This design was run with modified .lib files in place of the original ASAP7 PDK's. Gate delays, capacitances and power were changed (see the excerpt below), so these are not the results of the original ASAP7. The PDK's .lef, .gds and wire RC files are unchanged.

[config.mk]
export PLATFORM = asap7
export DESIGN_NAME = return_arbiter
export DESIGN_NICKNAME = d
export VERILOG_FILES = /design/src/rtl/return_arbiter.sv
export SDC_FILE = /design/constraint.sdc
export NUM_CORES = 1
export LEC_CHECK = 0
export BUFFER_PORTS_ARGS = -buffer_cell BUFx2_ASAP7_75t_R
export CAP_MARGIN = 20
export CORE_AREA = 1 1 5.1 5.3
export CORNER = TC
export CTS_BUF_LIST = BUFx16f_ASAP7_75t_R
export CTS_CLUSTER_DIAMETER = 40
export DETAILED_ROUTE_END_ITERATION = 6
export DIE_AREA = 0 0 6.1 6.3
export PLACE_DENSITY = 0.48
export REMOVE_ABC_BUFFERS = 1
export SKIP_LAST_GASP = 1
export SLEW_MARGIN = 20
export SYNTH_ARGS = -nofsm -noshare
export SYNTH_HDL_FRONTEND = slang
export SYNTH_SLANG_ARGS = --single-unit
export TC_NLDM_LIB_FILES = /design/modified/asap7sc7p5t_AO_RVT_TT_nldm_211120.lib /design/modified/asap7sc7p5t_INVBUF_RVT_TT_nldm_220122.lib /design/modified/asap7sc7p5t_OA_RVT_TT_nldm_211120.lib /design/modified/asap7sc7p5t_SIMPLE_RVT_TT_nldm_211120.lib /design/modified/asap7sc7p5t_SEQ_RVT_TT_nldm_220123.lib
[constraint.sdc]
# times in ps, capacitances in fF
create_clock -name ACLK -period 160 [get_ports ACLK]
set_input_delay 16 -clock ACLK [delete_from_list [all_inputs] [get_ports ACLK]]
set_output_delay 16 -clock ACLK [all_outputs]
set_load 5 [all_outputs]
[src/rtl/return_arbiter.sv]
// ============================================================================
// return_arbiter : round-robin selector of slave return FIFOs for one master
//                  return channel; optional burst lock via RETURN_ARB_BURST_LOCK_EN
// Revision       : 1.0
// ============================================================================
`default_nettype none

module return_arbiter #(
  parameter int masters            = 2,
  parameter int slaves             = 2,
  parameter int i_am_master_number = 0
) (
  input  logic                       ACLK,
  input  logic                       ARESET,
  input  logic                       slave_fifo_empty         [0:slaves-1],
  input  logic [$clog2(masters)-1:0] slave_return_dest_master [0:slaves-1],
  input  logic                       slave_front_last         [0:slaves-1],
  input  logic                       master_fifo_full,
  output logic [$clog2(slaves)-1:0]  grant_slave_number,
  output logic                       push_to_fifo,
  output logic                       grant_valid
);

  localparam int c_mw = $clog2(masters);
  localparam int c_sw = $clog2(slaves);
  localparam logic [c_mw-1:0] c_my_master  = c_mw'(i_am_master_number);
  localparam logic [c_sw-1:0] c_last_slave = c_sw'(slaves - 1);
  localparam logic [c_sw:0]   c_slaves_ext = (c_sw + 1)'(slaves);

  typedef enum logic [0:0] {
    IDLE = 1'b0,
    LOCK = 1'b1
  } state_t;

  state_t            r_state;
  logic [c_sw-1:0]   r_grant;
  logic [c_sw-1:0]   r_rr_ptr;

  logic [slaves-1:0] w_req;
  logic              w_any;
  logic [c_sw-1:0]   w_winner;
  logic [c_sw:0]     w_sum;
  logic [c_sw-1:0]   w_idx;
  logic              w_push;
  logic              w_last;
  logic [c_sw-1:0]   w_next_ptr;

  for (genvar s = 0; s < slaves; s++) begin : g_req
    assign w_req[s] = ~slave_fifo_empty[s] &
                      (slave_return_dest_master[s] == c_my_master);
  end

  // Scan upward from rr_ptr; the sum is one bit wider so the modulo wrap
  // also works when slaves is not a power of two.
  always_comb begin
    w_any    = 1'b0;
    w_winner = r_grant;
    w_sum    = '0;
    w_idx    = '0;
    for (int k = 0; k < slaves; k++) begin
      w_sum = {1'b0, r_rr_ptr} + (c_sw + 1)'(k);
      if (w_sum >= c_slaves_ext) begin
        w_sum = w_sum - c_slaves_ext;
      end
      w_idx = w_sum[c_sw-1:0];
      if (!w_any && w_req[w_idx]) begin
        w_any    = 1'b1;
        w_winner = w_idx;
      end
    end
  end

`ifdef RETURN_ARB_BURST_LOCK_EN
  assign w_last = slave_front_last[r_grant];
`else
  logic w_unused_last;
  assign w_unused_last = slave_front_last[r_grant];
  assign w_last        = 1'b1;
`endif

  assign w_push     = (r_state == LOCK) & w_req[r_grant] & ~master_fifo_full;
  assign w_next_ptr = (r_grant == c_last_slave) ? '0 : r_grant + 1'b1;

  always_ff @(posedge ACLK) begin
    if (ARESET) begin
      r_state  <= IDLE;
      r_grant  <= '0;
      r_rr_ptr <= '0;
    end else begin
      case (r_state)
        IDLE: begin
          if (w_any) begin
            r_grant <= w_winner;
            r_state <= LOCK;
          end
        end
        LOCK: begin
          // An empty or backpressured grant holds here; no mid-burst re-arbitration.
          if (w_push && w_last) begin
            r_state  <= IDLE;
            r_rr_ptr <= w_next_ptr;
          end
        end
        default: r_state <= IDLE;
      endcase
    end
  end

  assign grant_slave_number = r_grant;
  assign push_to_fifo       = w_push;
  assign grant_valid        = (r_state == LOCK);

endmodule

`default_nettype wire

[asap7_excerpts/config.mk]
# Excerpt of asap7/config.mk
# The design's config.mk overrides what is set with ?=.
export DONT_USE_CELLS          = *x1p*_ASAP7* *xp*_ASAP7*
export DONT_USE_CELLS          += SDF* ICG*
export MIN_ROUTING_LAYER       ?= M2
export MIN_CLK_ROUTING_LAYER   ?= M4
export MAX_ROUTING_LAYER       ?= M7
[asap7_excerpts/tech.lef]
# Excerpt of asap7/lef/asap7_tech_1x_201209.lef
LAYER M2
  TYPE ROUTING ;
  DIRECTION HORIZONTAL ;
  WIDTH 0.018 ;
  PITCH 0.045 0.036 ;
END M2
LAYER M3
  TYPE ROUTING ;
  DIRECTION VERTICAL ;
  PITCH 0.036 ;
  WIDTH 0.018 ;
END M3
LAYER M4
  TYPE ROUTING ;
  DIRECTION HORIZONTAL ;
  PITCH 0.048 ;
  WIDTH 0.024 ;
END M4
LAYER M5
  TYPE ROUTING ;
  DIRECTION VERTICAL ;
  PITCH 0.048 ;
  WIDTH 0.024 ;
END M5
LAYER M6
  TYPE ROUTING ;
  DIRECTION HORIZONTAL ;
  PITCH 0.064 ;
  WIDTH 0.032 ;
END M6
LAYER M7
  TYPE ROUTING ;
  DIRECTION VERTICAL ;
  PITCH 0.064 ;
  WIDTH 0.032 ;
  TYPE ROUTING ;
  DIRECTION VERTICAL ;
END M7
# Excerpt of asap7/lef/asap7sc7p5t_28_R_1x_220121a.lef
SITE asap7sc7p5t
  CLASS CORE ;
  SIZE 0.054 BY 0.270 ;
END asap7sc7p5t
[asap7_excerpts/setRC.tcl]
# Excerpt of asap7/setRC.tcl
# Resistance in kohm and capacitance in fF, per um of wire. Final timing uses extracted values instead.
set_layer_rc -layer M2 -resistance 4.62311E-02 -capacitance 1.84542E-01
set_layer_rc -layer M3 -resistance 3.63251E-02 -capacitance 1.53955E-01
set_layer_rc -layer M4 -resistance 2.03083E-02 -capacitance 1.89434E-01
set_layer_rc -layer M5 -resistance 1.93005E-02 -capacitance 1.71593E-01
set_layer_rc -layer M6 -resistance 1.18619E-02 -capacitance 1.76146E-01
set_layer_rc -layer M7 -resistance 1.25311E-02 -capacitance 1.47030E-01
set_wire_rc -signal -resistance 3.23151E-02 -capacitance 1.73323E-01
set_wire_rc -clock -resistance 5.13971E-02 -capacitance 1.44549E-01
[asap7_excerpts/modified/cells.lib]
/* modified .lib: these are not the original PDK's values */
/* An excerpt, not the whole library; the values are the modified ones that the flow read. It holds,
   for a selection of cell families, the type with the most total area after synthesis of the first
   run. It also covers part of the worst setup path after synthesis of the first run. Some of that
   path's arcs have their delay table, with only the index points near the path's slews and loads.
   Of an arc's conditions, only those that set its delay on the path are kept. The other tables are
   samples, cut to their first index points. All files have the units and conditions of the first.
   Other cells, attributes and tables are omitted. */
/* /design/modified/asap7sc7p5t_AO_RVT_TT_nldm_211120.lib (modified) */
library (asap7sc7p5t_AO_RVT_TT_nldm_211120) {
  delay_model : table_lookup;
  capacitive_load_unit (1,ff);
  leakage_power_unit : "1pW";
  time_unit : "1ps";
  voltage_unit : "1V";
  input_threshold_pct_fall : 50;
  input_threshold_pct_rise : 50;
  nom_voltage : 0.7;
  output_threshold_pct_fall : 50;
  output_threshold_pct_rise : 50;
  slew_lower_threshold_pct_fall : 10;
  slew_lower_threshold_pct_rise : 10;
  slew_upper_threshold_pct_fall : 90;
  slew_upper_threshold_pct_rise : 90;
  lu_table_template (delay_template_7x7_x1) {
    variable_1 : input_net_transition;
    variable_2 : total_output_net_capacitance;
  }
  cell (AO33x2_ASAP7_75t_R) {
    area : 0.1458;
    leakage_power () {
      value : 208.131;
    }
    pin (Y) {
      direction : output;
      function : "(A1 * A2 * A3) + (B1 * B2 * B3)";
      timing () {
        related_pin : "A1";
        timing_sense : positive_unate;
        timing_type : combinational;
        cell_rise (delay_template_7x7_x1) {
          index_1 ("5, 10, 20");
          index_2 ("1.44, 2.88, 5.76");
          values ( \
            "26.1623, 30.1938, 36.7429", \
            "27.3774, 31.4114, 37.9544", \
            "29.9719, 34.0001, 40.5365" \
          );
        }
      }
    }
    pin (A1) {
      direction : input;
      capacitance : 0.458199;
    }
    pin (A2) {
      direction : input;
      capacitance : 0.398938;
    }
    pin (A3) {
      direction : input;
      capacitance : 0.429813;
    }
    pin (B1) {
      direction : input;
      capacitance : 0.488665;
    }
    pin (B2) {
      direction : input;
      capacitance : 0.435136;
    }
    pin (B3) {
      direction : input;
      capacitance : 0.454802;
    }
  }
}
/* /design/modified/asap7sc7p5t_INVBUF_RVT_TT_nldm_220122.lib (modified) */
library (asap7sc7p5t_INVBUF_RVT_TT_nldm_211120) {
  lu_table_template (delay_template_7x7_x1) {
    variable_1 : input_net_transition;
    variable_2 : total_output_net_capacitance;
  }
  cell (BUFx6f_ASAP7_75t_R) {
    area : 0.1458;
    leakage_power () {
      value : 638.464;
    }
    pin (Y) {
      direction : output;
      function : "A";
      timing () {
        related_pin : "A";
        timing_sense : positive_unate;
        timing_type : combinational;
        cell_fall (delay_template_7x7_x1) {
          index_1 ("10, 20, 40");
          index_2 ("5.76, 11.52");
          values ( \
            "18.1419, 21.5703", \
            "21.3658, 24.7945", \
            "26.9381, 30.4859" \
          );
        }
      }
    }
    pin (A) {
      direction : input;
      capacitance : 0.878095;
    }
  }
  cell (INVx1_ASAP7_75t_R) {
    area : 0.04374;
    leakage_power () {
      value : 70.5991;
    }
    pin (Y) {
      direction : output;
      function : "!A";
      timing () {
        related_pin : "A";
        timing_sense : negative_unate;
        timing_type : combinational;
        cell_rise (delay_template_7x7_x1) {
          index_1 ("5, 10, 20");
          index_2 ("0.72, 1.44, 2.88");
          values ( \
            "6.42365, 9.15236, 14.4852", \
            "8.0904, 10.8028, 16.101", \
            "10.7817, 14.1998, 19.6831" \
          );
        }
      }
    }
    pin (A) {
      direction : input;
      capacitance : 0.43395;
    }
  }
}
/* /design/modified/asap7sc7p5t_OA_RVT_TT_nldm_211120.lib (modified) */
library (asap7sc7p5t_OA_RVT_TT_nldm_211120) {
  lu_table_template (delay_template_7x7_x1) {
    variable_1 : input_net_transition;
    variable_2 : total_output_net_capacitance;
  }
  power_lut_template (power_template_7x7_x1) {
    variable_1 : input_transition_time;
    variable_2 : total_output_net_capacitance;
  }
  cell (OA211x2_ASAP7_75t_R) {
    area : 0.11664;
    leakage_power () {
      value : 318.476;
    }
    pin (Y) {
      direction : output;
      function : "(A1 * B * C) + (A2 * B * C)";
      timing () {
        related_pin : "B";
        timing_sense : positive_unate;
        timing_type : combinational;
        when : "(A1 * A2 * C)";
        cell_fall (delay_template_7x7_x1) {
          index_1 ("10, 20, 40");
          index_2 ("1.44, 2.88, 5.76");
          values ( \
            "38.3088, 42.5132, 49.159", \
            "41.7412, 45.9254, 52.6162", \
            "49.6369, 53.7657, 60.5095" \
          );
        }
      }
      internal_power () {
        related_pin : "C";
        when : "(!A1 * A2 * B)";
        rise_power (power_template_7x7_x1) {
          index_1 ("5, 10, 20");
          index_2 ("1.44, 2.88");
          values ( \
            "0.224415, 0.231786", \
            "0.222064, 0.229602", \
            "0.22039, 0.22735" \
          );
        }
      }
    }
    pin (A1) {
      direction : input;
      capacitance : 0.375831;
    }
    pin (A2) {
      direction : input;
      capacitance : 0.398019;
    }
    pin (B) {
      direction : input;
      capacitance : 0.303235;
    }
    pin (C) {
      direction : input;
      capacitance : 0.31143;
    }
  }
  cell (OAI21x1_ASAP7_75t_R) {
    area : 0.11664;
    pin (Y) {
      direction : output;
      function : "(!A1 * !A2) + (!B)";
      timing () {
        related_pin : "B";
        timing_sense : negative_unate;
        timing_type : combinational;
        when : "(!A1 * A2)";
        cell_fall (delay_template_7x7_x1) {
          index_1 ("10, 20");
          index_2 ("1.44, 2.88");
          values ( \
            "12.3578, 16.7459", \
            "15.6066, 20.1479" \
          );
        }
      }
    }
    pin (A1) {
      direction : input;
      capacitance : 0.856548;
    }
    pin (A2) {
      direction : input;
      capacitance : 0.733423;
    }
    pin (B) {
      direction : input;
      capacitance : 0.963031;
    }
  }
}
/* /design/modified/asap7sc7p5t_SIMPLE_RVT_TT_nldm_211120.lib (modified) */
library (asap7sc7p5t_SIMPLE_RVT_TT_nldm_211120) {
  lu_table_template (delay_template_7x7_x1) {
    variable_1 : input_net_transition;
    variable_2 : total_output_net_capacitance;
  }
  power_lut_template (power_template_7x7_x1) {
    variable_1 : input_transition_time;
    variable_2 : total_output_net_capacitance;
  }
  cell (AND2x2_ASAP7_75t_R) {
    area : 0.08748;
    leakage_power () {
      value : 340.014;
    }
    pin (Y) {
      direction : output;
      function : "(A * B)";
      timing () {
        related_pin : "A";
        timing_sense : positive_unate;
        timing_type : combinational;
        cell_rise (delay_template_7x7_x1) {
          index_1 ("5, 10");
          index_2 ("1.44, 2.88");
          values ( \
            "14.7162, 17.4298", \
            "15.6335, 18.339" \
          );
        }
      }
    }
    pin (A) {
      direction : input;
      capacitance : 0.333495;
    }
    pin (B) {
      direction : input;
      capacitance : 0.363162;
    }
  }
  cell (NAND3x1_ASAP7_75t_R) {
    area : 0.16038;
    leakage_power () {
      value : 291.295;
    }
    pin (Y) {
      direction : output;
      function : "(!A) + (!B) + (!C)";
      timing () {
        related_pin : "A";
        timing_sense : negative_unate;
        timing_type : combinational;
        cell_rise (delay_template_7x7_x1) {
          index_1 ("5, 10, 20");
          index_2 ("0.72, 1.44, 2.88");
          values ( \
            "9.13648, 12.1373, 17.7333", \
            "10.6768, 13.6948, 19.306", \
            "13.8305, 16.9592, 22.4883" \
          );
        }
      }
    }
    pin (A) {
      direction : input;
      capacitance : 1.28064;
    }
    pin (B) {
      direction : input;
      capacitance : 1.24773;
    }
    pin (C) {
      direction : input;
      capacitance : 1.19592;
    }
  }
  cell (NOR3x2_ASAP7_75t_R) {
    area : 0.2916;
    leakage_power () {
      value : 365.375;
    }
    pin (Y) {
      direction : output;
      function : "(!A * !B * !C)";
      timing () {
        related_pin : "B";
        timing_sense : negative_unate;
        timing_type : combinational;
        cell_rise (delay_template_7x7_x1) {
          index_1 ("10, 20, 40");
          index_2 ("1.44, 2.88");
          values ( \
            "10.9628, 13.4314", \
            "12.967, 15.6527", \
            "15.6056, 18.823" \
          );
        }
      }
      internal_power () {
        related_pin : "C";
        rise_power (power_template_7x7_x1) {
          index_1 ("5, 10");
          index_2 ("1.44, 2.88, 5.76");
          values ( \
            "2.03451, 2.03832, 2.04155", \
            "2.02584, 2.03175, 2.03629" \
          );
        }
      }
    }
    pin (A) {
      direction : input;
      capacitance : 2.21017;
    }
    pin (B) {
      direction : input;
      capacitance : 2.16144;
    }
    pin (C) {
      direction : input;
      capacitance : 1.99389;
    }
  }
  cell (OR2x2_ASAP7_75t_R) {
    area : 0.08748;
    leakage_power () {
      value : 279.346;
    }
    pin (Y) {
      direction : output;
      function : "(A) + (B)";
      timing () {
        related_pin : "A";
        timing_sense : positive_unate;
        timing_type : combinational;
        cell_rise (delay_template_7x7_x1) {
          index_1 ("5, 10, 20");
          index_2 ("1.44, 2.88, 5.76");
          values ( \
            "18.1294, 21.4352, 27.3488", \
            "19.858, 23.1794, 29.0957", \
            "23.1576, 26.4361, 32.35" \
          );
        }
      }
    }
    pin (A) {
      direction : input;
      capacitance : 0.380038;
    }
    pin (B) {
      direction : input;
      capacitance : 0.390573;
    }
  }
}
/* /design/modified/asap7sc7p5t_SEQ_RVT_TT_nldm_220123.lib (modified) */
library (asap7sc7p5t_SEQ_RVT_TT_nldm_220123) {
  lu_table_template (delay_template_7x7) {
    variable_1 : input_net_transition;
    variable_2 : total_output_net_capacitance;
  }
  power_lut_template (passive_power_template_7x1) {
    variable_1 : input_transition_time;
  }
  cell (DFFHQNx1_ASAP7_75t_R) {
    area : 0.2916;
    leakage_power () {
      value : 491.637;
    }
    pin (QN) {
      direction : output;
      function : "IQN";
      timing () {
        related_pin : "CLK";
        timing_sense : non_unate;
        timing_type : rising_edge;
        cell_rise (delay_template_7x7) {
          index_1 ("5, 10");
          index_2 ("1.44, 2.88, 5.76");
          values ( \
            "29.5023, 34.0261, 41.6114", \
            "30.4891, 35.0138, 42.5982" \
          );
        }
      }
    }
    pin (CLK) {
      direction : input;
      capacitance : 0.469989;
      internal_power () {
        when : "(!D * !QN)";
        fall_power (passive_power_template_7x1) {
          index_1 ("5, 10, 20");
          values ( \
            "0.74025, 0.735822, 0.728213" \
          );
        }
      }
    }
    pin (D) {
      direction : input;
      capacitance : 0.553234;
    }
    ff (IQN,IQNN) {
      clocked_on : "CLK";
      next_state : "!D";
    }
  }
}
# results with the modified .lib
# ---- Word-level counts from Yosys, hierarchy flattened
# Cells that the tools add are included.
dict set report totals {
  input_bits 9
  reg_bits 3
}
dict set report classes {
  reduce_logical 5
  addsub 4
  bitwise_logic 10
  muxes 16
  order_cmp 5
}
# op count
set ops {}
lappend ops {{2-to-1 mux 1 bit} 15}
lappend ops {{less-than comparator 1 x 2 -> 1 bit, second input constant} 3}
lappend ops {{NOT 1 bit} 6}
lappend ops {{AND 1 bit} 4}
lappend ops {{AND reduction 3 bit} 1}
lappend ops {{adder 1 x 1 -> 2 bit, second input constant} 1}
lappend ops {{greater-or-equal comparator 1 x 2 -> 1 bit, second input constant} 1}
lappend ops {{greater-or-equal comparator 2 bit, second input constant} 1}
lappend ops {{case mux 1 bit (2 select lines)} 1}
lappend ops {{AND reduction 2 bit} 1}
lappend ops {{nonzero test 2 bit} 1}
lappend ops {{subtractor 1 bit, second input constant} 2}
lappend ops {{adder 1 bit, second input constant} 1}
lappend ops {{logical AND 1 bit} 1}
lappend ops {{zero test 1 bit} 1}

# ---- Depth between registers and ports, before layout
# Gate-level depths: netlist of the first run.
dict set report logic_depth {
  word_depth 10
  depth_mapped 4
  depth_no_buf 3
}

# ---- Worst setup path before layout of the first run
# Ideal clock, no wire load.
dict set report synth_path {
  kind {reg2reg}
  from {register r_grant (netlist: grant_slave_number)}
  to {register r_state (netlist: grant_valid)}
  arrival_ps 117.0
  period_less_slack_ps 128.0
  stages_incl_launch_ff 5
  path_buffers 1
  required_ps 149.0
  setup_slack_ps 32.0
  setup_time_ps 11.0
  path_cell_list {DFFHQNx1 OAI21x1 OA211x2 BUFx6f NOR3x2}
}
dict set report synth_between {
  elab_chain_cells 6
}
# element line
set synth_lines {}
lappend synth_lines {{from (decl)} 36} ;# logic [c_sw-1:0] r_grant;
lappend synth_lines {{from (signal assigned)} 93} ;# r_grant <= w_winner;
lappend synth_lines {{2-to-1 mux 1 bit (implied by the code) (2 in a row)} 81} ;# assign w_push = (r_state == LOCK) & w_req[r_grant] & ~master_fifo_full;
lappend synth_lines {{AND 1 bit (2 in a row)} 81}
lappend synth_lines {{via push_to_fifo} 20} ;# output logic push_to_fifo,
lappend synth_lines {{2-to-1 mux 1 bit} 99} ;# if (w_push && w_last) begin
lappend synth_lines {{case mux 1 bit (2 select lines)} 90} ;# case (r_state)
lappend synth_lines {{to (signal assigned)} 86} ;# r_state <= IDLE;
lappend synth_lines {{to (signal assigned)} 94} ;# r_state <= LOCK;
lappend synth_lines {{to (signal assigned)} 100} ;# r_state <= IDLE;
lappend synth_lines {{to (decl)} 35} ;# state_t r_state;
# The timed path passes the listed nets, and every way through them passes these cells. The select of a mux whose other input is x is not followed.
# A chain may end at the register's enable or synchronous reset.

# ---- Worst setup path after layout of the first run
dict set report layout_path {
  from {register r_state (netlist: grant_valid)}
  to {output push_to_fifo}
}
dict set report layout_between {
  elab_chain_cells 2
}
# element line
set layout_lines {}
lappend layout_lines {{AND 1 bit (2 in a row)} 81}
lappend layout_lines {{to (decl)} 20}
# No other way between the ends.

# ---- The excerpt's cells in the synthesized netlist of the first run
# lib_cell count total_area_um2
set synth_cells_by_type {}
lappend synth_cells_by_type {DFFHQNx1 3 0.875}
lappend synth_cells_by_type {OA211x2 3 0.350}
lappend synth_cells_by_type {NOR3x2 1 0.292}
lappend synth_cells_by_type {INVx1 4 0.175}
lappend synth_cells_by_type {NAND3x1 1 0.160}
lappend synth_cells_by_type {AO33x2 1 0.146}
lappend synth_cells_by_type {BUFx6f 1 0.146}
lappend synth_cells_by_type {OAI21x1 1 0.117}
lappend synth_cells_by_type {AND2x2 1 0.087}
lappend synth_cells_by_type {OR2x2 1 0.087}
lappend synth_cells_by_type {{types not in the excerpt (2)} 4 0.379}
lappend synth_cells_by_type {{all cells} 21 2.814}

# ---- Slew, load and delay along the worst setup path after synthesis of the first run
# Ideal clock, no wire load.
dict set report synth_path_start {
  kind {reg2reg}
  launch_clock_arrival_ps 0.0
}
# lib_cell arc edges input_slew_ps fanout load_cap_fF arc_delay_ps t_out_ps
set synth_arcs {}
lappend synth_arcs {DFFHQNx1 {CLK -> QN} {rise -> rise} 0.0 4 2.10 30.6 30.6}
lappend synth_arcs {OAI21x1 {B -> Y} {rise -> fall} 17.4 3 1.94 16.3 46.9}
lappend synth_arcs {OA211x2 {B -> Y} {fall -> fall} 19.8 1 0.88 40.0 86.9}
lappend synth_arcs {BUFx6f {A -> Y} {fall -> fall} 14.2 2 7.16 20.3 107.3}
lappend synth_arcs {NOR3x2 {B -> Y} {fall -> rise} 11.7 1 0.55 9.8 117.0}
dict set report synth_capture {
  arrival_ps 117.0
  required_ps 149.0
  setup_slack_ps 32.0
}

# results with the modified .lib
==> results of run 1 <==
power by group:
| group | switching, µW | total [µW] | internal (µW) |
|---|---|---|---|
| clock | 18.0 | 216 | 198 |
| combinational | 8.81 | 23.4 | 14.6 |
| sequential | 1.28 | 33.0 | 31.7 |
| total | 28.1 | 273 | 245 |
layout make-up:
| class | count | area share, % |
|---|---|---|
| inverter | 4 | 3.16 |
| tap | 30 | 15.8 |
| multi-input combinational | 13 | 30.3 |
| timing repair buffer | 12 | 16.8 |
| clock inverter | 1 | 0.789 |
| sequential | 3 | 15.8 |
| clock buffer | 3 | 17.4 |
logic make-up (layout without fill, tap and decap cells):
| family | Yosys count | in the layout |
|---|---|---|
| compound gates | 7 | 7 |
| buf+inv | 5 | 20 |
| simple gates | 6 | 6 |
| flops | 3 | 3 |
state kept, by name, summed over array words and instances (netlist names):
name / count
grant_slave_number: 1
grant_valid: 1
r_rr_ptr: 1
final timing paths:
path,endpoint,slack [ps]
worst max register to register,grant_valid$_SDFF_PP0_,36
worst min-delay path,grant_valid$_SDFF_PP0_,4
worst min register to register,r_rr_ptr$_SDFFE_PP0P_,50
worst max-delay path,push_to_fifo,5
Yosys cell counts, drive strengths merged:
master / n / area share, %
NAND3: 1 / 5.7
BUF: 1 / 5.2
INV: 4 / 6.2
OR2: 1 / 3.1
AND2: 1 / 3.1
OA21: 2 / 7.3
AO33: 1 / 5.2
OAI21: 1 / 4.1
NOR3: 1 / 10
DFFHQN: 3 / 31
OA211: 3 / 12
NOR2: 2 / 6.2
critical path: cells and delay by family, from the launching register on:
| family | cells | cell delay [ps] |
|---|---|---|
| compound gates | 1 | 38 |
| flops | 1 | 35 |
| buf+inv | 1 | 23 |
| simple gates | 1 | 13 |
layer usage:
| metal | GRT usage (%) | up-vias | wire length [µm] |
|---|---|---|---|
| M1 | - | 101 | - |
| M2 | 3.57 | 131 | 19 |
| M3 | 3.91 | 12 | 28 |
| M4 | 1.03 | 7 | 6 |
| M5 | 3.37 | 0 | 9 |
| M6 | 0 | 0 | 0 |
| M7 | 0 | - | 0 |
through the flow:
step / hold WS (ps) / instances / power [µW]
after floorplan: 15.1 / 20 / 46.0
after global placement: 32.8 / 59 / 53.0
after detailed placement: 33.6 / 59 / 53.3
after CTS: 3.38 / 65 / 273
after global routing: 4.19 / 66 / 278
final: 3.52 / 66 / 273
repair_timing:
action,CTS,global route
setup buffers,2,1
endpoints found under the hold margin,0,0
endpoints found under the setup margin,1,1
resized for setup,1,1
pin swaps,1,0
==> run summary, run 1 <==
FP Rows = 15
Total GRT Usage = 2.36%
area share of fa/ha/maj cells after synthesis = 0%
number of synthesized register bits = 3
post-synthesis sequential area ratio = 31.1%
PortBufs = 9
DR vias/cell = 3.80
# nets final = 46
final slew viol count = 0
die height = 6.30 µm
clock root buffer = BUFx16f
# DRC = 0
area of the multi-input gates = 1.68 µm²
IO Count = 12
Tmin final = 155 ps
Worst-path clk slew = 6 ps
post-route cell area = 5.54 µm²
Final GP Congestion = 0.457
setup slack at placement = 18.2 ps
Die X = 6.10 µm
antenna cells = 0
routed wire length = 64 µm
Clock Latency Late Sink = 29 ps
# fillers = 84
crit path from = grant_valid$_SDFF_PP0_
Detail Placement HPWL = 52.4 µm
Critical R2R Launch = grant_valid$_SDFF_PP0_
H-tree depth = 1
VDD IR max = 10300 µV
Worst EP arrival = 139 ps
Initial Utilization = 17.2%
Final Hold Viols = 0
placed inst area = 4.20 µm²
Fmax = 6.45 GHz
drt wl/cell = 0.970 µm
Sink Count = 3
Crit-path slowest cell = OA211x2
fin util = 33.8%
Netlist cell types = 12
Worst EP required = 144 ps
Avg Synthesized Cell Area = 0.134 µm²
mapped cell area = 2.81 µm²
share of cells above drive strength 1 = 69.4%
Simple-Gate Fraction of Synth Area = 28.5%
CP Class = flop to primary output
pwr/cell area = 49200 nW/µm²
crit end category = primary output
CP Launch Type = flop
R2R depth = 4
setup TNS = 0 ps
commonest non-fill, non-tap cell in the layout = BUFx2
xor/xnor share of the synthesized area = 0%
max-cap viol count = 0
Area growth syn-to-layout = 96.9%
HP Class = primary input to flop
cts hold-fix bufs = 0
vias in the first global route = 253
Core Region = 16.4 µm²
Compound-Gate Fraction of Synth Area = 29.0%
final setup vio count = 0
most frequent cells in the layout = BUFx2, INVx1, BUFx3
RSZ-0062 raised after global routing = no
P_leak = 0.00878 µW
sequential cell area = 0.875 µm²
total grt overflow = 0
Clock Tree Buf Depth = 2
final setup margin = 4.86 ps
period utilization = 97.0%
Syn. warnings = 1
Cells after Synth = 21
largest family of logic cells by synthesized area = compound AO/OA/AOI/OAI gates
TritonCTS clock tree = done
largest net degree at the start of global routing = 5
die area = 38.4 µm²
1st-iter DRT viols = 16
status = finished clean
Num CTS Buffers = 3
DRT Pass-1 Iters = 2
first-pass GRT wire length = 103 µm
CP Cell Sequence = NOR2x2 -> OA211x2 -> BUFx3
via count = 251
CP max FO = 4
Worst Tran Pin Value = 25.3 ps
Worst path max stage delay = 38 ps
Post-DRT Antenna Nets = 0
Worst Hold Launch = ARESET
Slew headroom = 92.1%
WHS Path Cells = 2
Worst Clk Skew = 0.432 ps
Power figures use the tool's default switching activity.
==> run 2, diff against run 1 <==
- CORE_AREA: 1 1 5.1 5.3 -> 1.5 1.5 5.6 5.8
- DIE_AREA: 0 0 6.1 6.3 -> 0 0 7.1 7.3
# results with the modified .lib
==> run summary, run 2 (same netlist as run 1, synthesis figures left out) <==
Detail Placement HPWL = 52.7 µm (+0.57%)
VDD IR max = 10400 µV (+0.84%)
R2R depth = 4 (unchanged)
Num CTS Buffers = 3 (unchanged)
Final Hold Viols = 0 (unchanged)
antenna cells = 0 (unchanged)
Crit path buffers/inverters = 1 (unchanged)
FF-to-FF End = grant_valid$_SDFF_PP0_
via count = 251 (unchanged)
CP Class = flop to primary output
Post-DRT Antenna Nets = 0 (unchanged)
Worst Clk Skew = 0.461 ps (+0.0291 ps)
final slew viol count = 0 (unchanged)
Total GRT Usage = 1.71% (-0.65 points)
period utilization = 96.9% (about the same)
HP Class = primary input to flop
R2R setup slack = 36 ps (about the same)
H-tree depth = 1 (unchanged)
Worst Tran Pin Value = 25.2 ps (-0.0702 ps)
1st-iter DRT viols = 0 (-16)
Worst path max stage delay = 38 ps (about the same)
Worst EP arrival = 139 ps (about the same)
CP Launch Type = flop
Clock Latency Late Sink = 29 ps (about the same)
TritonCTS clock tree = done
Critical R2R Launch = grant_valid$_SDFF_PP0_
die area = 51.8 µm² (+35%)
pwr/cell area = 49200 nW/µm² (about the same)
Fmax = 6.45 GHz (about the same)
# nets final = 46 (unchanged)
IO Count = 12 (unchanged)
Die X = 7.10 µm (+16%)
first-pass GRT wire length = 96 µm (-6.8%)
largest net degree at the start of global routing = 5 (unchanged)
DRT Pass-1 Iters = 1 (-1)
P_leak = 0.00878 µW (unchanged)
final setup vio count = 0 (unchanged)
CP Cell Sequence = NOR2x2 -> OA211x2 -> BUFx3
RSZ-0062 raised after global routing = no
Initial Utilization = 17.2% (unchanged)
most frequent cells in the layout = BUFx2, INVx1, BUFx3
Worst-path clk slew = 6 ps (about the same)
max-cap viol count = 0 (unchanged)
wire length on M2 = 26 µm (+37%)
Final GP Congestion = 0.457 (unchanged)
Sink Count = 3 (unchanged)
total stage count of the critical path = 3 (unchanged)
DR vias/cell = 3.80 (unchanged)
M3 Wirelength = 23 µm (-18%)
status = finished clean
share of cells above drive strength 1 = 69.4% (unchanged)
Tmin final = 155 ps (-0.0438 ps)
family with the most delay on the worst path = compound AO/OA/AOI/OAI gates
Worst EP required = 144 ps (about the same)
PortBufs = 9 (unchanged)
# DRC = 0 (unchanged)
CP endpoint = push_to_fifo
drt wl/cell = 0.970 µm (unchanged)
commonest non-fill, non-tap cell in the layout = BUFx2
clock root buffer = BUFx16f
CP max FO = 4 (unchanged)
cts hold-fix bufs = 0 (unchanged)
Slew headroom = 92.1% (about the same)
crit path from = grant_valid$_SDFF_PP0_
# fillers = 86 (+2.4%)
vias in the first global route = 252 (-0.40%)
WHS = 2.31 ps (-1.21 ps)
Crit-path slowest cell = OA211x2
highest routed layer = M5
Area growth syn-to-layout = 96.9% (unchanged)
setup TNS = 0 ps (unchanged)
Clock Tree Buf Depth = 2 (unchanged)
M4 wire length = 2 µm (-67%)
die height = 7.30 µm (+16%)
FP Rows = 15 (unchanged)
crit end category = primary output
total grt overflow = 0 (unchanged)
routed wire length = 64 µm (unchanged)
Core Region = 16.4 µm² (unchanged)
==> run 2: cell counts in the layout (fill, tap and decap cells not counted) <==
No cell type changed its count.
==> run 2: power breakdown <==
group | leakage (µW) | total [µW] | internal (µW) | switching (µW)
clock | 0.00243 | 216 | 198 | 18.0
sequential | 0.00144 | 32.9 | 31.7 | 1.23
combinational | 0.00491 | 23.3 | 14.6 | 8.76
total | 0.00878 | 273 | 245 | 28.0
==> run 2: through the flow <==
stage / std cells / instance area, µm² / setup WS, ps / total power, µW / utilization (%)
2_1_floorplan: 20 / 2.67 / 33.0 / 46.0 / -
3_3_place_gp: 59 / 4.20 / 19.3 / 53.1 / 25.6
3_5_place_dp: 59 / 4.20 / 18.2 / 53.2 / 25.6
4_1_cts: 65 / 5.39 / 2.39 / 273 / 32.9
5_1_grt: 66 / 5.54 / 1.42 / 276 / 33.8
6_report: 66 / 5.54 / 4.90 / 273 / 33.8
==> run 2: worst min path at each step <==
stage,start,cells past startpoint,to,slack [ps]
3_5_place_dp,ARESET,2,grant_valid$_SDFF_PP0_,33
4_1_cts,ARESET,2,grant_valid$_SDFF_PP0_,2
5_1_grt,ARESET,2,grant_valid$_SDFF_PP0_,3
6_report,ARESET,2,grant_valid$_SDFF_PP0_,2
3_3_place_gp,ARESET,2,grant_valid$_SDFF_PP0_,33
2_1_floorplan,ARESET,1,grant_valid$_SDFF_PP0_,15
==> run 2: what timing repair did <==
action	in CTS	in global routing
pin swaps	1	0
setup buffers	2	1
resized for setup	1	1
endpoints found under the setup margin	1	1
==> run 2: cell type report <==
| cell class | count | area (µm²) | share of cell area, % |
|---|---|---|---|
| multi-input combinational | 13 | 1.68 | 30.3 |
| clock buffer | 3 | 0.962 | 17.4 |
| timing repair buffer | 12 | 0.933 | 16.8 |
| sequential | 3 | 0.875 | 15.8 |
| tap | 30 | 0.875 | 15.8 |
| inverter | 4 | 0.175 | 3.16 |
| clock inverter | 1 | 0.0437 | 0.789 |
==> run 2: routing by layer <==
| layer | track usage (%) | up-vias |
|---|---|---|
| M7 | 0 | - |
| M1 | - | 101 |
| M5 | 3.31 | 0 |
| M3 | 2.40 | 17 |
| M4 | 0.243 | 8 |
| M6 | 0 | 0 |
| M2 | 2.87 | 125 |
==> run 3, diff against run 2 <==
- PLACE_DENSITY: 0.48 -> 0.43
# results with the modified .lib
==> run summary, run 3 (same netlist as run 1, synthesis figures left out) <==
Final Hold Viols = 0 (unchanged)
M3 Wirelength = 24 µm (+4.3%)
Worst Clk Skew = 0.502 ps (+0.0407 ps)
CP Launch Type = flop
Core Region = 16.4 µm² (unchanged)
final setup vio count = 0 (unchanged)
period utilization = 97.3% (+0.33 points)
total stage count of the critical path = 3 (unchanged)
share of cells above drive strength 1 = 68.6% (-0.87 points)
PortBufs = 9 (unchanged)
Num CTS Buffers = 3 (unchanged)
Worst path max stage delay = 40 ps (+2 ps)
Post-DRT Antenna Nets = 0 (unchanged)
commonest non-fill, non-tap cell in the layout = BUFx2
internal power = 244 µW (-0.31%)
Fmax = 6.43 GHz (-0.34%)
# nets final = 45 (-2.2%)
P_leak = 0.00851 µW (-3.0%)
Total GRT Usage = 1.94% (+0.23 points)
Reg power frac = 12.1% (about the same)
R2R depth = 4 (unchanged)
largest net degree at the start of global routing = 5 (unchanged)
first-pass GRT wire length = 111 µm (+16%)
Slew headroom = 92.0% (about the same)
M4 wire length = 11 µm (+450%)
total grt overflow = 0 (unchanged)
Tmin final = 156 ps (+0.524 ps)
Final GP Congestion = 0.457 (unchanged)
vias in the first global route = 269 (+6.7%)
DR vias/cell = 3.75 (-1.3%)
Worst EP required = 144 ps (about the same)
TritonCTS clock tree = done
Initial Utilization = 17.2% (unchanged)
1st-iter DRT viols = 1 (+1)
die area = 51.8 µm² (unchanged)
Worst-path clk slew = 6 ps (about the same)
Logic pwr share = 8.2% (-0.4 points)
CP Class = flop to primary output
Area growth syn-to-layout = 93.8%
Clock Latency Late Sink = 29 ps (about the same)
most frequent cells in the layout = BUFx2, INVx1
Sink Count = 3 (unchanged)
final slew viol count = 0 (unchanged)
Crit path buffers/inverters = 1 (unchanged)
Clock Tree Buf Depth = 2 (unchanged)
Cells after DPL = 59 (unchanged)
Die X = 7.10 µm (unchanged)
family with the most delay on the worst path = compound AO/OA/AOI/OAI gates
wire length on M2 = 21 µm (-19%)
Switching Share = 10.4% (+0.10 points)
P_sw = 28.2 µW (+0.82%)
Worst Tran Pin Value = 25.5 ps (+0.263 ps)
VDD IR max = 9330 µV (-10%)
H-tree depth = 1 (unchanged)
FP Rows = 15 (unchanged)
Crit-path slowest cell = OA211x2
status = finished clean
RSZ-0062 raised after global routing = no
WHS Path Cells = 2 (unchanged)
Clk network pwr share = 79.7% (+0.3 points)
drt wl/cell = 0.969 µm (about the same)
crit end category = primary output
CP Cell Sequence = OAI21x1 -> OA211x2 -> BUFx3
die height = 7.30 µm (unchanged)
Detail Placement HPWL = 52 µm (-1.3%)
setup TNS = 0 ps (unchanged)
routed wire length = 63 µm (-1.6%)
final non-filler cell total = 65 (-1.5%)
sequential cell area = 0.875 µm² (unchanged)
# fillers = 93 (+8.1%)
Worst EP arrival = 140 ps (about the same)
HP Class = primary input to flop
antenna cells = 0 (unchanged)
max-cap viol count = 0 (unchanged)
CP max FO = 4 (unchanged)
# DRC = 0 (unchanged)
DRT Pass-1 Iters = 2 (+1)
area of the multi-input gates = 1.68 µm² (unchanged)
via count = 244 (-2.8%)
pwr/cell area = 49900 nW/µm² (+1.4%)
highest routed layer = M5
IO Count = 12 (unchanged)
clock root buffer = BUFx16f
==> run 3: changes by cell type in the layout (fill, tap and decap cells not counted), sizes merged <==
cell,delta
BUF,-1
==> run 3: path summary, 6_finish.rpt <==
kind / slack (ps) / endpoint / from
min: 2 / grant_valid$_SDFF_PP0_ / ARESET
max: 4 / push_to_fifo / grant_slave_number$_SDFFE_PP0P_
min reg2reg: 49 / r_rr_ptr$_SDFFE_PP0P_ / r_rr_ptr$_SDFFE_PP0P_
max reg2reg: 35 / grant_valid$_SDFF_PP0_ / grant_slave_number$_SDFFE_PP0P_
==> run 3: layer usage <==
metal	vias up	GRT usage, %
M2	122	3.01
M1	99	-
M4	6	2.51
M3	17	2.84
M6	0	0
M7	-	0
M5	0	1.53
==> run 3: area by class of cell <==
type	count	area share [%]
clock buffers	3	17.6
flip-flops and latches	3	16.0
repair buffers	11	15.5
inverters	4	3.21
well taps	30	16.0
clock inverters	1	0.802
multi-input cells	13	30.7
==> run 3: timing repair <==
item / CTS / global route
resized for setup: 1 / 1
endpoints found under the hold margin: 0 / 0
pin swaps: 1 / 0
gates cloned: 0 / 0
endpoints found under the setup margin: 1 / 1
setup buffers: 2 / 0
hold buffers: 0 / 0
==> run 3: power groups by stage <==
stage	sequential [µW]	clock (µW)	combinational (µW)
3_3_place_gp	33.2	0	20.0
4_1_cts	32.8	218	22.1
3_5_place_dp	33.1	0	20.1
6_report	33.0	217	22.3
5_1_grt	33.1	220	23.3
2_1_floorplan	33.0	0	13.1
==> run 3: metrics by stage <==
| step | hold WS [ps] | total power (µW) | utilization, % | worst slack (ps) | area, µm² |
|---|---|---|---|---|---|
| global placement | 33.2 | 53.2 | 25.6 | 18.7 | 4.20 |
| detailed placement | 33.2 | 53.2 | 25.6 | 19.4 | 4.20 |
| finish | 2.33 | 272 | 33.2 | 4.38 | 5.45 |
| floorplan | 15.1 | 46.0 | - | 33.0 | 2.67 |
| global route | 2.69 | 277 | 33.2 | 0.488 | 5.45 |
| CTS | 2.52 | 273 | 32.9 | 3.01 | 5.39 |
==> run 3: worst reg2reg max path, delay by kind of cell (launching register included) <==
kind | cells | stage delay [ps]
AO/OA/AOI/OAI | 2 | 54
buffers and inverters | 1 | 19
flip-flops | 1 | 33
AND/OR/NAND/NOR | 1 | 10
